===== src/rtl/rv32_fetch_pkg.sv =====
// Shared types and constants for the RV32I instruction fetch unit.
package rv32_fetch_pkg;
  localparam int          FETCH_XLEN  = 32;
  localparam int          INSTR_BYTES = 4;
  localparam logic [31:0] NOP_INSTR   = 32'h0000_0013;

  typedef struct packed {
    logic [FETCH_XLEN-1:0] pc;
    logic [31:0]           instr;
  } fetch_entry_t;
endpackage


===== src/rtl/rv32_fetch_fifo.sv =====
// Small power-of-2 FIFO with synchronous clear and occupancy output; head is
// the oldest entry and is only meaningful while count_o is non-zero.
module rv32_fetch_fifo #(
  parameter int  DEPTH = 4,
  parameter type T     = logic [31:0],
  localparam int CW    = $clog2(DEPTH + 1)
) (
  input  logic          clk,
  input  logic          rst_n,
  input  logic          clr_i,
  input  logic          push_i,
  input  T              push_dat_i,
  input  logic          pop_i,
  output T              head_o,
  output logic [CW-1:0] count_o
);
  localparam int AW = $clog2(DEPTH);

  T              mem_q [DEPTH];
  logic [AW-1:0] rd_ptr_q, wr_ptr_q;
  logic [CW-1:0] count_q;

  always_ff @(posedge clk or negedge rst_n) begin
    if (!rst_n) begin
      rd_ptr_q <= '0;
      wr_ptr_q <= '0;
      count_q  <= '0;
    end else if (clr_i) begin
      rd_ptr_q <= '0;
      wr_ptr_q <= '0;
      count_q  <= '0;
    end else begin
      if (push_i) wr_ptr_q <= wr_ptr_q + AW'(1);
      if (pop_i)  rd_ptr_q <= rd_ptr_q + AW'(1);
      count_q <= count_q + CW'(push_i) - CW'(pop_i);
    end
  end

  always_ff @(posedge clk) begin
    if (push_i && !clr_i) mem_q[wr_ptr_q] <= push_dat_i;
  end

  assign head_o  = mem_q[rd_ptr_q];
  assign count_o = count_q;
endmodule


===== src/rtl/rv32_fetch_unit.sv =====
// Pipelined instruction fetch with DEPTH-entry prefetch queue and redirect flush.
// Define RV_FETCH_BYPASS_EN to forward a response straight to decode when the queue is empty.
module rv32_fetch_unit
  import rv32_fetch_pkg::*;
#(
  parameter int               XLEN     = 32,
  parameter int               DEPTH    = 4,
  parameter logic [XLEN-1:0]  RESET_PC = '0
) (
  input  logic            clk,
  input  logic            rst_n,
  output logic            imem_req,
  output logic [XLEN-1:0] imem_addr,
  input  logic            imem_gnt,
  input  logic            imem_rvalid,
  input  logic [31:0]     imem_rdata,
  input  logic            redirect,
  input  logic [XLEN-1:0] redirect_pc,
  input  logic            halt,
  output logic            dec_valid,
  output logic [31:0]     dec_instr,
  output logic [XLEN-1:0] dec_pc,
  input  logic            dec_ready
);
  localparam int CW = $clog2(DEPTH + 1);

  logic [XLEN-1:0] fetch_pc_q, fetch_pc_d;
  logic [CW-1:0]   inflight_q, inflight_d;
  logic [CW-1:0]   discard_q, discard_d;
  logic [CW-1:0]   q_count, tag_count;
  logic [CW:0]     occupancy;
  logic [XLEN-1:0] tag_head;
  fetch_entry_t    q_head, q_in;
  logic            issue, live_rsp, bypass, q_push, q_pop;
  logic            unused_pc_bits;

  assign unused_pc_bits = ^redirect_pc[1:0];

  // Credit counts both queued entries and every outstanding request, discards included.
  assign occupancy = {1'b0, q_count} + {1'b0, inflight_q};
  assign imem_req  = rst_n && !halt && !redirect && (occupancy < (CW+1)'(DEPTH));
  assign imem_addr = fetch_pc_q;
  assign issue     = imem_req && imem_gnt;
  assign live_rsp  = imem_rvalid && (discard_q == '0) && !redirect;

`ifdef RV_FETCH_BYPASS_EN
  assign bypass = live_rsp && (q_count == '0);
`else
  assign bypass = 1'b0;
`endif

  assign q_push    = live_rsp && !(bypass && dec_ready);
  assign q_pop     = (q_count != '0) && dec_ready;
  assign dec_valid = (q_count != '0) || bypass;
  assign q_in      = '{pc: FETCH_XLEN'(tag_head), instr: imem_rdata};

  always_comb begin
    dec_instr = '0;
    dec_pc    = '0;
    if (q_count != '0) begin
      dec_instr = q_head.instr;
      dec_pc    = XLEN'(q_head.pc);
    end else if (bypass) begin
      dec_instr = imem_rdata;
      dec_pc    = tag_head;
    end
  end

  always_comb begin
    fetch_pc_d = fetch_pc_q;
    discard_d  = discard_q;
    inflight_d = inflight_q + CW'(issue) - CW'(imem_rvalid);
    if (issue) fetch_pc_d = fetch_pc_q + XLEN'(INSTR_BYTES);
    if (redirect) begin
      fetch_pc_d = {redirect_pc[XLEN-1:2], 2'b00};
      discard_d  = inflight_q - CW'(imem_rvalid);
    end else if (imem_rvalid && (discard_q != '0)) begin
      discard_d = discard_q - CW'(1);
    end
  end

  always_ff @(posedge clk or negedge rst_n) begin
    if (!rst_n) begin
      fetch_pc_q <= RESET_PC;
      inflight_q <= '0;
      discard_q  <= '0;
    end else begin
      fetch_pc_q <= fetch_pc_d;
      inflight_q <= inflight_d;
      discard_q  <= discard_d;
    end
  end

  rv32_fetch_fifo #(.DEPTH(DEPTH), .T(logic [XLEN-1:0])) u_tag_fifo (
    .clk        (clk),
    .rst_n      (rst_n),
    .clr_i      (redirect),
    .push_i     (issue),
    .push_dat_i (fetch_pc_q),
    .pop_i      (live_rsp),
    .head_o     (tag_head),
    .count_o    (tag_count)
  );

  rv32_fetch_fifo #(.DEPTH(DEPTH), .T(fetch_entry_t)) u_entry_q (
    .clk        (clk),
    .rst_n      (rst_n),
    .clr_i      (redirect),
    .push_i     (q_push),
    .push_dat_i (q_in),
    .pop_i      (q_pop),
    .head_o     (q_head),
    .count_o    (q_count)
  );

  a_rvalid_outstanding: assert property (@(posedge clk) disable iff (!rst_n)
    imem_rvalid |-> (inflight_q != '0));
  a_tag_tracks_live: assert property (@(posedge clk) disable iff (!rst_n)
    tag_count == (inflight_q - discard_q));
endmodule


===== config.mk =====
export PLATFORM = ihp-sg13g2
export DESIGN_NAME = rv32_fetch_unit
export DESIGN_NICKNAME = d
export VERILOG_FILES = /design/src/rtl/rv32_fetch_pkg.sv /design/src/rtl/rv32_fetch_fifo.sv /design/src/rtl/rv32_fetch_unit.sv
export SDC_FILE = /design/constraint.sdc
export NUM_CORES = 1
export LEC_CHECK = 0
export BUFFER_PORTS_ARGS = -buffer_cell sg13g2_buf_2
export CAP_MARGIN = 0
export CORE_ASPECT_RATIO = 0.6
export CORE_MARGIN = 30
export CORE_UTILIZATION = 60
export CTS_BUF_LIST = sg13g2_buf_4 sg13g2_buf_8
export DETAILED_ROUTE_END_ITERATION = 12
export PLACE_DENSITY = 0.9
export SYNTH_ARGS = -nofsm -noshare
export SYNTH_HDL_FRONTEND = slang
export SYNTH_HIERARCHICAL = 1
export SYNTH_SLANG_ARGS = --single-unit

===== constraint.sdc =====
create_clock -name clk -period 2.3 [get_ports clk]
set_input_delay 0.115 -clock clk [delete_from_list [all_inputs] [get_ports clk]]
set_output_delay 0.115 -clock clk [all_outputs]
set_load 0.05 [all_outputs]

Word-level counts from Yosys, hierarchy flattened
Memory sizes are Yosys's and may differ from the RTL's.
Cells that the tools add are included.
Storage, ports and cells
  bits in registers: 49
  RAM bits: 384
  input port bits: 71
  output and inout bits: 98
  logic and storage cells: 61
  memories: 2
Cells by class
  $add $sub $neg: 12
  $lt $le $gt $ge: 1
  multiplexer cells: 19
  reductions and logical operators: 19
Memories
  u_entry_q.mem_q: depth 4, bits a word 64, read ports 1, clocked after Yosys merged registers in 0, wr ports 1, RTL line rv32_fetch_fifo.sv:19  | T mem_q [DEPTH];
  u_tag_fifo.mem_q: depth 4, bits a word 32, read ports 1, clocked after Yosys merged registers in 0, wr ports 1, RTL line rv32_fetch_fifo.sv:19
Operators by type and width (number)
  $mux W32: 4
  $add A32 B3 Y32 const B: 1
  $mux W2: 8
  $logic_and A1 B1 Y1: 10
  $mux W3: 3
  $sub A3 B1 Y3: 3
  $add A2 B1 Y2 const B: 4
  $reduce_bool A2 Y1: 4
  $add A3 B1 Y3: 2
  $reduce_bool A3 Y1: 2
  $add A3 B3 Y4: 1
  $lt A4 B3 Y1 const B: 1
  $mux W1: 4
  $logic_not A3 Y1: 1
  $sub A3 B1 Y3 const B: 1
  $logic_not A1 Y1: 2

Depth between registers and ports, before layout
Gate-level depths: netlist (run 1).
  depth in word-level cells: 8
  mapped depth: 12
  gate-level depth less buffers: 7

Modules after synthesis
Netlist (run 1), hierarchy kept.
By module, submodules not included
  rv32_fetch_fifo (u_entry_q): times used 1, cells each 662, area an instance 21714.7 um^2, seq. area each 12884.1 um^2
  rv32_fetch_fifo (u_tag_fifo): times used 1, cells each 351, area an instance 10986.2 um^2, seq. area each 6613.5 um^2
  rv32_fetch_unit: times used 1, cells each 374, area an instance 4998.1 um^2, seq. area each 1763.6 um^2

Worst setup path before layout (run 1)
Ideal clock, no wire load.
  path type: input -> register
  start: input port redirect
  end: memory u_entry_q/mem_q[0][34] (netlist name)
  setup time: 122 ps
  arrival: 1712 ps
  required time: 2178 ps
  setup slack: 466 ps
  stages on the path: 10
  cells stage by stage: buf_2 > buf_1 > buf_1 > nor4_1 > buf_4 > nand2b_2 > nor3_2 > buf_8 > buf_16 > mux2_1
Between the ends
  cells in the longest elaborated chain, start to end: 5
Ends and longest elaborated chain
  start, declared: RTL line rv32_fetch_unit.sv:17  | input logic redirect,
  $logic_not A1 Y1: RTL line rv32_fetch_unit.sv:44  | assign live_rsp = imem_rvalid && (discard_q == '0) && !redirect;
  $logic_and A1 B1 Y1: RTL line rv32_fetch_unit.sv:44
  via live_rsp: RTL line rv32_fetch_unit.sv:34  | logic issue, live_rsp, bypass, q_push, q_pop;
  $logic_and A1 B1 Y1: RTL line rv32_fetch_fifo.sv:40  | if (push_i && !clr_i) mem_q[wr_ptr_q] <= push_dat_i;
  $mux W1: RTL line rv32_fetch_fifo.sv:40
  $mux W1 (not written as such): RTL line rv32_fetch_fifo.sv:40
  end, declared: RTL line rv32_fetch_fifo.sv:19
The timed path passes the listed nets, and every way through them passes these cells.

Final worst setup path (run 1)
  start: register discard_q[0]
  end: memory u_entry_q/mem_q[0][16] (netlist name)
Between the ends
  cells in the longest elaborated chain, start to end: 6
Ends and longest elaborated chain
  start, declared: RTL line rv32_fetch_unit.sv:29  | logic [CW-1:0] discard_q, discard_d;
  start signal, assigned: RTL line rv32_fetch_unit.sv:90  | discard_q <= discard_d;
  $logic_not A3 Y1: RTL line rv32_fetch_unit.sv:44
  $logic_and A1 B1 Y1 (2 in series): RTL line rv32_fetch_unit.sv:44
  via live_rsp: RTL line rv32_fetch_unit.sv:34
  $logic_and A1 B1 Y1: RTL line rv32_fetch_fifo.sv:40
  $mux W1: RTL line rv32_fetch_fifo.sv:40
  $mux W1 (not written as such): RTL line rv32_fetch_fifo.sv:40
The timed path passes the listed nets, and every way through them passes these cells.

==> results.txt, run 1 <==
The flow ran to the end, and the final reports show no timing, DRC or antenna violations. After clock tree synthesis, the clock-pin slew on the worst setup and hold paths is 40 ps. After legalization and detailed placement, the total HPWL measured 53.0 mm. The startpoint of the lowest-slack hold path was redirect_pc[5]. The final instance area was 43400 um^2; the largest driver fanout on the critical path was 8. 169 I/O pins were placed. The run gives 509 MHz as the highest achievable clock rate. After routing, the total negative slack on setup checks comes to 0 ps. For this configuration, the core starts out at a cell density of 60.3%. The combined area of all synthesized cells was 37400 um^2.

The max-cap violation count came out at 0. Kind of start point of the critical path: a flop. The number of global-route vias before repair was 14088. The origin of the worst setup path is discard_q[0].

H-tree depth: 3. During synthesis, Yosys emitted a total of 5 warnings. Number of nets still failing antenna checks after routing: 0. In this run the critical register-to-register path is launched from discard_q[0]. The tools report the number of violations reported at the end of detailed-routing iteration 0 as 681. The initial antenna violation count is 0.

The worst setup path is captured at a flop. Setup repair after global routing left no endpoint under its margin. Peak ir drop on the vdd network: 10.3 mV. After global routing the overflow that remains totals 0. The logs give 62000 um^2 for the placeable core region and 0 for the post-CTS setup-driven buffer insertion count. The total power density per cell area was 488 nW/um^2.

The final route contains 12796 vias. The count of hold-fix buffers inserted at cts came out at 50. The setup path with the least slack is of type flop to flop.

The placer's final routability congestion estimate is 0.499. In the layout the commonest cells are 431 x sg13g2_dfrbpq_1, 388 x sg13g2_mux2_1, 384 x sg13g2_tiehi. TritonCTS created 63 clock buffers. In this run the mean area of a mapped cell was 27.3 um^2. Counting every instance in the synthesized netlist gives 1369.

Entering global routing, the biggest net connects 9 pins. The final layout contains 2195 nets. After detailed placement, the total cell area comes to 41000 um^2. The layout has 2522 filler cells.

Before antenna repair, the detailed router went through 4 iterations. The wire length of the first global-routing pass is 105 mm. The floorplan has 51 rows. 0 antenna diodes ended up in the layout. At the pin with the least slew margin, the transition time is 418 ps. Clock skew on the completed layout was measured at 13.5 ps. The height of the die is 253 um. For the worst setup path, the data arrival time is 2160 ps. Buffer levels on the longest clock path: 3.

The worst pin sits at a relative slew slack of 83.3%. The per-cell via count in the routed design is 6.02. The number of pins exceeding their max-slew limit in the final report is 0. The clock reaches the later pin of the worst-skew pair after 330 ps.

The tools report the number of DRC violations after detailed routing as 0. Most common cell after layout, fill and taps aside: sg13g2_dfrbpq_1. Cells fill 70.0% of the core in the end.

After detailed routing, the average wire length per cell comes to 32.5 um. The run gives 431 as the CTS sink count. The logs give 0 for the hold violation count in the final report and 0 for the number of cells upsized or downsized after cts.

The total area of multi-input combinational cells was 14100 um^2. Buffers placed on the I/O ports in this run total 164. Classification of the worst-slack hold path: primary input to flop. The analysis attributes to cell leakage a power of 1460 nW. The tools report the clock root buffer as sg13g2_buf_8. The post-route netlist has 12.7% of its cells at a drive strength greater than 1.

The number of endpoints failing setup at the final stage is 0, and the die area is 96800 um^2. The final critical path time including I/O delays and setup works out to 1960 ps. Global routing used 9.10% of the available tracks across all layers. TritonCTS built the clock tree. The run gives 69.1 mm as the total detailed-routing wirelength. The part of the cycle the worst path needs works out to 85.4%. For the worst setup path, the data required time is 2490 ps. In the final layout, flip-flops and latches occupy 21100 um^2.

The max-fanout violation count is 0, and the x dimension of the die is 382 um. During tapcell insertion the tool placed 0 well taps. Area overhead of the layout relative to synthesis: 16.1%.
[per-stage QoR]
stage | cells | setup WS, ps | hold slack, ps | power (mW)
detailed placement | 2007 | 339 | 288 | 17.3
CTS | 2123 | 339 | 0.0472 | 21.2
finish | 2125 | 336 | 50.3 | 21.2
global placement | 2007 | 406 | 292 | 17.1
floorplan | 1760 | 568 | 212 | 15.9
global route | 2125 | 201 | 19.4 | 21.8
[report_power, final]
group	internal (mW)	switching [mW]	total [mW]
clock	2.08	1.81	3.89
combinational	2.71	2.57	5.28
sequential	11.5	0.469	12.0
total	16.3	4.85	21.2
[layout make-up]
cell class | instances | share of cell area [%]
multi-input cells | 822 | 32.5
inverters | 19 | 0.242
repair buffers | 393 | 8.47
clock buffers | 65 | 3.53
flip-flops and latches | 431 | 48.6
tie cells | 394 | 6.59
clock inverters | 1 | 0.0125
[worst paths after layout]
kind	end	slack, ps	depth (start not counted)
min in group asynchronous	discard_q[1]	220	2
min reg2reg	inflight_q[2]	310	1
max in group asynchronous	u_entry_q/rd_ptr_q[0]	1490	4
min	imem_addr[5]	50	3
max reg2reg	u_entry_q/mem_q[0][16]	340	7
max	u_entry_q/mem_q[0][16]	340	7
[routing by layer]
metal   routed length, um  share of wire, %  vias up  track usage, %
Metal2              38600                56     5981            22.9
Metal3              29100                42      241            14.2
Metal4               1400               2.0        4           0.182
Metal5                 32             0.046        -               0
Metal1                  -                 -     6570               -
[sequential cells by signal, indices dropped and copies added, names as in the netlist]
register	flops
u_entry_q/mem_q	256
u_tag_fifo/mem_q	128
imem_addr	30
discard_q	3
inflight_q	3
u_entry_q/count_o	3
u_entry_q/rd_ptr_q	2
u_entry_q/wr_ptr_q	2
u_tag_fifo/rd_ptr_q	2
u_tag_fifo/wr_ptr_q	2
[critical path: stages, from the launching register on]
cell and delay, ps:
sg13g2_dfrbpq_1 180, sg13g2_nand2b_1 150, sg13g2_nor4_1 300, sg13g2_nand2b_2 210
sg13g2_nor3_2 290, sg13g2_buf_2 220, sg13g2_buf_1 260, sg13g2_mux2_1 230
Note: power is estimated with default switching activity, not from simulation.
==> inputs of run 2 (changes only) <==
Clock period 2.3 ns to 1.9 ns, I/O delays scaled along.
==> run 2 against run 1 <==
  * Utilization grew 0.56 points
  * Clock power rose by 21%
  * Worst setup slack worse by 280 ps
  * Global-route usage shrank 0.11 points
  * Combinational power grew 22%
  * Via count decreased by 0.38%
  * First-iteration DRC count increased by 8.4%
  * Highest routed layer unchanged
  * Largest cell class unchanged
  * Sequential share of layout area down 0.38 points
  * Total power up 21%
==> results.txt, run 2 (synthesis results as in run 1) <==
The flow ran to the end, and the final reports show no timing, DRC or antenna violations. The logs give 738 (+8.4%) for the number of violations reported at the end of detailed-routing iteration 0 and 3 (unchanged) for the buffer levels on the longest clock path. Setup repair after global routing left no endpoint under its margin. The tools report the slack of the worst reg-to-reg path as 150 ps (-190 ps). In this run the critical register-to-register path is launched from u_entry_q/count_o[0].

The number of buffers added by the clock tree synthesis step is 63 (unchanged), and the per-cell via count in the routed design is 5.98 (-0.71%). In the layout the commonest cells are 431 x sg13g2_dfrbpq_1, 388 x sg13g2_mux2_1, 384 x sg13g2_tiehi. The highest achievable clock rate is 541 MHz, and the total inserted antenna cells is 0 (unchanged). The final core utilization is 70.6% (+0.56 points), and the measured slew at the worst slew-check pin is 452 ps (+34.2 ps).

The standby leakage power was 1450 nW (-0.31%); the effective utilization at floorplan was 60.3% (unchanged). The clock-pin slew reported for the worst setup and hold paths after clock tree synthesis is 30 ps (about the same), and the x dimension of the die is 382 um (unchanged). The height of the die was 253 um (unchanged).

The root buffer cell chosen for the clock tree is sg13g2_buf_8. The tools report the remaining global-route overflow as 0 (unchanged). Hold violation count in the final report: 0 (unchanged). TritonCTS built the clock tree. For the number of nets still failing antenna checks after routing, the log shows 0 (unchanged). The tools report the endpoint of the worst hold path as imem_addr[8]. The placer's final routability congestion estimate is 0.506 (+1.3%). Type of destination of the critical path: a flop. The critical path in this run is classified as primary input to flop. The number of global-route vias before repair is 14078 (-0.071%), and the number of pins exceeding their max-slew limit in the final report is 0 (unchanged). The least setup slack across all paths after layout is 52.9 ps (-283 ps).

The total power density per cell area works out to 586 nW/um^2 (+20%). The routed length per instance is 32.1 um (-1.4%), and the filler cell count is 2490 (-1.3%). The worst hold path cell count came out at 3 (unchanged). The worst setup path is launched from a primary input.

The total detailed-routing wirelength is 68.4 mm (-1.1%). The vias after detailed routing was 12747 (-0.38%); the max-fanout violation count was 0 (unchanged). The insertion delay to the later sink of the worst-skew pair came out at 320 ps (about the same).

For the cell count after placement, the log shows 2002 (-0.25%). The most common cell after layout, fill and taps aside is sg13g2_dfrbpq_1. The depth of the worst register-to-register path came out at 9 (+2). The wire length of the first global-routing pass is 104 mm (-1.3%), and the worst slack at placement is 71.8 ps (-267 ps). The tools report the number of DRC violations after detailed routing as 0 (unchanged). Required arrival time at the worst endpoint: 2090 ps (-400 ps). The logs give 82.0% (-1.4 points) for the worst slew margin relative to its limit and 62000 um^2 (unchanged) for the placeable core region. The logs give 0 ps (unchanged) for the sum of negative setup slack and 0 (unchanged) for the initial antenna violation count. For the Metal3 wirelength from detailed routing, the log shows 28.9 mm (-0.50%). The half-perimeter wire length after placement was 51.3 mm (-3.3%); the largest net degree at the start of global routing was 9 (unchanged).

The wire length on Metal2 is 38.1 mm (-1.5%), and the flip-flop count of the largest register, all copies and words added is 256 (unchanged). For the arrival time at the worst endpoint, the log shows 2040 ps (-120 ps). Net count of the finished layout: 2202 (+0.32%). Power consumption: 25.7 mW (+21%). The run gives 17.5 mV (+70%) as the peak ir drop on the vdd network. For the setup clock skew after layout, the log shows 9.79 ps (-3.74 ps). The combined global-route utilization of all metal layers is 8.99% (-0.11 points), and the number of endpoints failing setup at the final stage is 0 (unchanged). The final instance area came out at 43800 um^2 (+0.79%). The logs give 63.9 ps (+13.6 ps) for the minimum hold slack and 0 (unchanged) for the max-cap violation count.

The endpoint identified for the worst register-to-register timing path is u_tag_fifo/mem_q[0][29]. For the inserted tap cell count, the log shows 0 (unchanged). The run gives 41200 um^2 (+0.43%) as the placed cell area. Count of boundary I/O pins: 169 (unchanged). The CTS sink count came out at 431 (unchanged). Number of buffers inserted by port buffering: 164 (unchanged). The share of layout cells above drive strength 1 came out at 15.1% (+2.4 points).

Number of core rows: 51 (unchanged). The tightest min-delay check is of the primary input to flop type. The area overhead of the layout relative to synthesis came out at 17.0%. The final critical path time including I/O delays and setup was 1850 ps.

For the detailed-router iteration count before antenna repair, the log shows 4 (unchanged). In this run the most critical hold path is launched from redirect_pc[8]. For the die area, the log shows 96800 um^2 (unchanged). In the finished design, the share of the clock period the worst path needs comes to 97.2%. Register name with the most flops: u_entry_q/mem_q. For the final instance count without filler cells, the log shows 2132 (+0.33%). The largest driver fanout on the critical path came out at 8 (unchanged). Metal4 layer wire length in the routed design: 1.40 mm (-0.14%). The H-tree depth was 3 (unchanged).
-- run 2: cell types whose count changed in the layout (fill, tap and decap cells not counted), sizes merged --
cell	change
dlygate4sd3	+3
buf	+4
-- run 2: how the worst max path moves through the flow --
stage	startpoint	to	slack, ps	cells past startpoint
3_5_place_dp	redirect	u_entry_q/mem_q[1][11]	70	8
2_1_floorplan	inflight_q[1]	u_tag_fifo/mem_q[0][19]	180	11
5_1_grt	rst_n	u_tag_fifo/mem_q[0][29]	8	11
4_1_cts	rst_n	u_tag_fifo/mem_q[3][30]	80	10
3_3_place_gp	redirect	u_entry_q/mem_q[1][4]	60	8
6_report	rst_n	u_tag_fifo/mem_q[0][29]	50	11
-- run 2: repair_timing --
| item | in CTS | in global routing |
|---|---|---|
| setup buffers | 0 | 9 |
| setup endpoints to repair | 0 | 134 |
| resized for setup | 0 | 1 |
| hold buffers | 54 | 1 |
| hold endpoints to repair | 151 | 1 |
-- run 2: layout make-up --
class | count | area (um^2) | share of cell area (%)
timing repair buffer | 400 | 4020 | 9.19
multi-input combinational | 822 | 14100 | 32.3
inverter | 19 | 105 | 0.241
clock inverter | 1 | 5.44 | 0.0124
clock buffer | 65 | 1530 | 3.50
sequential | 431 | 21100 | 48.3
tie | 394 | 2860 | 6.54
-- run 2: per-layer routing --
layer   global-route usage [%]  share of wire (%)
Metal2                    22.3                 56
Metal3                    14.3                 42
Metal4                   0.216                2.0
Metal5                       0              0.010
-- run 2: worst max-delay path, cell delays in order --
cell and delay (ps):
sg13g2_dlygate4sd3_1 380, sg13g2_buf_2 140, sg13g2_nor2b_1 140, sg13g2_and3_1 190, sg13g2_nand3_1 130, sg13g2_inv_2 110, sg13g2_nand2b_2 120, sg13g2_nor3_2 100
sg13g2_buf_2 190, sg13g2_buf_2 220, sg13g2_mux2_1 220
-- run 2: power breakdown --
part           total [mW]  internal (mW)  switching, mW
clock                4.71           2.52           2.19
sequential           14.5           14.0          0.539
combinational        6.45           3.32           3.13
total                25.7           19.8           5.86
==> inputs of run 3 (changes only) <==
Settings changed: RECOVER_POWER from default to 100.
==> run 3 against run 2 <==
  * Die area stayed put
  * Sequential power hardly changed
  * Clock power hardly changed
  * Utilization is 0.36 points lower
  * Maximum frequency is 0.13% lower
  * Combinational power is 2% lower
  * Count of clock-buffer cells in the layout stayed put
  * Critical path type unchanged
  * Total power is 0.42% lower
  * Design area is 0.51% lower
  * Non-clock buffer count stayed put
  * Highest routed layer unchanged
  * Clock skew hardly changed
  * First-iteration DRC count is 1.6% higher
==> results.txt, run 3 (synthesis results as in run 1) <==
The share of layout cells above drive strength 1 is 11.0% (-4.1 points). The buffer levels on the longest clock path came out at 3 (unchanged). The max-fanout violation count came out at 0 (unchanged). The vias after detailed routing is 12762 (+0.12%). The cell sitting at the root of the clock tree is a sg13g2_buf_8. STA classifies the critical path startpoint as a primary input. The sum of negative setup slack came out at 0 ps (unchanged). The total power density per cell area came out at 587 nW/um^2 (about the same). The net count of the finished layout was 2202 (unchanged); the number of endpoints failing setup at the final stage was 0 (unchanged).

For the inserted tap cell count, the log shows 0 (unchanged). The number of buffers added by the clock tree synthesis step is 63 (unchanged). The part of the cycle the worst path needs is 97.3% (+0.13 points).

The minimum hold slack is 59.9 ps (-3.99 ps). The flip-flop count of the largest register, all copies and words added is 256 (unchanged). The critical-path cell with the highest stage delay was sg13g2_dlygate4sd3_1. The worst setup path is of the primary input to flop kind. The final critical path time including I/O delays and setup was 1850 ps (+2.40 ps). The placer's final routability congestion estimate is 0.506 (unchanged), and the worst hold path cell count is 3 (unchanged). The logs give 60.3% (unchanged) for the effective utilization at floorplan and 0 (unchanged) for the total inserted antenna cells. The register with the most flip-flops in the final layout is u_entry_q/mem_q. The initial antenna violation count is 0 (unchanged).

For the remaining global-route overflow, the log shows 0 (unchanged). The slack of the worst reg-to-reg path was 140 ps (about the same). The height of the die works out to 253 um (unchanged). Most common cell after layout, fill and taps aside: sg13g2_dfrbpq_1. The run gives 62000 um^2 (unchanged) as the placeable core region. Setup repair after global routing left no endpoint under its margin. The tools report the half-perimeter wire length after placement as 51.3 mm (unchanged). The standby leakage power was 1450 nW (about the same). The min-delay analysis places its worst path in the category primary input to flop. The routed length per instance was 32.0 um (-0.17%). Highest achievable clock rate: 541 MHz (-0.13%).

The worst hold path terminates at imem_addr[8]. For the total detailed-routing wirelength, the log shows 68.3 mm (-0.17%). The tools report the type of destination of the critical path as a flop. The tools report the reg-to-reg critical path startpoint as imem_addr[11].

For the worst slew margin relative to its limit, the log shows 82.2% (+0.17 points). The arrival time at the worst endpoint was 2040 ps (about the same). The tools report the number of pins exceeding their max-slew limit in the final report as 0 (unchanged).

The per-cell via count in the routed design works out to 5.99 (+0.12%). The x dimension of the die works out to 382 um (unchanged). The critical path's top delay family is buffers and inverters.

The clock-pin slew reported for the worst setup and hold paths after clock tree synthesis was 30 ps (about the same). Largest driver fanout on the critical path: 7 (-1). The run gives 0 (unchanged) as the hold violation count in the final report. For the insertion delay to the later sink of the worst-skew pair, the log shows 320 ps (about the same).

The area overhead of the layout relative to synthesis works out to 16.4%. The top cell types in the final layout, fill and taps aside, are 431 x sg13g2_dfrbpq_1, 388 x sg13g2_mux2_1, 384 x sg13g2_tiehi. The tools report the CTS sink count as 431 (unchanged).

The flow ran to the end, and the final reports show no timing, DRC or antenna violations. For the number of nets still failing antenna checks after routing, the log shows 0 (unchanged). The tools report the number of global-route vias before repair as 14078 (unchanged). The peak ir drop on the vdd network was 17.6 mV (+0.12%); the total buffers and inverters traversed by the critical path was 5 (unchanged).

The depth of the worst register-to-register path works out to 5 (-4). TritonCTS built the clock tree. The largest net degree at the start of global routing is 9 (unchanged).

The max-cap violation count is 0 (unchanged), and the number of buffers inserted by port buffering is 164 (unchanged). The required arrival time at the worst endpoint was 2090 ps (about the same); the wire length of the first global-routing pass was 104 mm (unchanged). Number of DRC violations after detailed routing: 0 (unchanged).

Final core utilization: 70.2% (-0.36 points). The endpoint identified for the worst register-to-register timing path is imem_addr[31]. The number of core rows was 51 (unchanged).

Traced cell by cell, the critical path runs through dlygate4sd3_1 -> buf_2 -> nor2b_1 -> and3_1 -> nand3_1 -> inv_2 -> nand2b_2 -> nor3_2 -> buf_4 -> buf_1 -> mux2_2. The die area is 96800 um^2 (unchanged), and the measured slew at the worst slew-check pin is 448 ps (-4.28 ps). The run gives 5 (+1) as the detailed-router iteration count before antenna repair. The count of boundary I/O pins is 169 (unchanged), and the combined global-route utilization of all metal layers is 8.99% (unchanged).

The biggest cell delay along the critical path came out at 380 ps (about the same). The startpoint of the lowest-slack hold path is redirect_pc[8]. The setup clock skew after layout is 10.1 ps (+0.324 ps), and the H-tree depth is 3 (unchanged). The number of violations reported at the end of detailed-routing iteration 0 was 750 (+1.6%).
run 3: cell count changes in the layout (fill, tap and decap cells not counted):
| cell | before | now |
|---|---|---|
| sg13g2_or2_2 | 1 | 0 |
| sg13g2_nor4_1 | 3 | 4 |
| sg13g2_or2_1 | 3 | 4 |
| sg13g2_nor3_1 | 13 | 17 |
| sg13g2_buf_4 | 7 | 4 |
| sg13g2_buf_2 | 214 | 138 |
| sg13g2_nand2_2 | 1 | 0 |
| sg13g2_nor4_2 | 2 | 1 |
| sg13g2_buf_1 | 113 | 193 |
| sg13g2_nand2_1 | 35 | 36 |
| sg13g2_buf_8 | 76 | 75 |
| sg13g2_nor3_2 | 8 | 4 |
run 3: area by class of cell:
type                            instances  area, um^2
Inverter                               19         105
Multi-Input combinational cell        822       14100
Sequential cell                       431       21100
Fill cell                            2538       18500
Timing Repair Buffer                  400        3840
Tie cell                              394        2860
Clock buffer                           65        1530
Clock inverter                          1        5.44
run 3: through the flow:
| step | cell area, um^2 | setup slack (ps) | instances | total power [mW] |
|---|---|---|---|---|
| global route | 43500 | 4.60 | 2132 | 26.4 |
| CTS | 43600 | 84.3 | 2122 | 25.7 |
| floorplan | 40200 | 182 | 1760 | 19.3 |
| detailed placement | 41200 | 71.8 | 2002 | 21.0 |
| finish | 43500 | 50.5 | 2132 | 25.5 |
| global placement | 41200 | 62.1 | 2002 | 20.7 |
run 3: how the worst max path moves through the flow:
stage	startpoint	endpoint	slack [ps]	depth (start not counted)
2_1_floorplan	inflight_q[1]	u_tag_fifo/mem_q[0][19]	180	11
3_3_place_gp	redirect	u_entry_q/mem_q[1][4]	60	8
3_5_place_dp	redirect	u_entry_q/mem_q[1][11]	70	8
4_1_cts	rst_n	u_tag_fifo/mem_q[3][30]	80	10
5_1_grt	u_entry_q/rd_ptr_q[0]	dec_instr[15]	5	6
6_report	rst_n	u_tag_fifo/mem_q[2][0]	50	11
run 3: worst reg2reg max path, stage by stage, from the launching register on:
cell and delay, ps:
sg13g2_dfrbpq_1 290, sg13g2_nand4_1 240, sg13g2_nor4_2 360, sg13g2_nand2_1 330
sg13g2_nor4_1 220, sg13g2_mux2_1 200
run 3: timing repair:
action                     in CTS  in global routing
resized for setup               0                  1
hold endpoints to repair      151                  1
setup buffers                   0                  9
setup endpoints to repair       0                134
hold buffers                   54                  1
run 3: power breakdown:
part	internal (mW)	switching (mW)
logic	3.23	3.12
registers	14.0	0.537
clock network	2.52	2.19
run 3: layer usage:
| metal | GRT usage [%] | up-vias | wire (um) |
|---|---|---|---|
| Metal5 | 0 | - | 3 |
| Metal4 | 0.216 | 4 | 1570 |
| Metal3 | 14.3 | 261 | 28900 |
| Metal1 | - | 6588 | - |
| Metal2 | 22.3 | 5909 | 37700 |
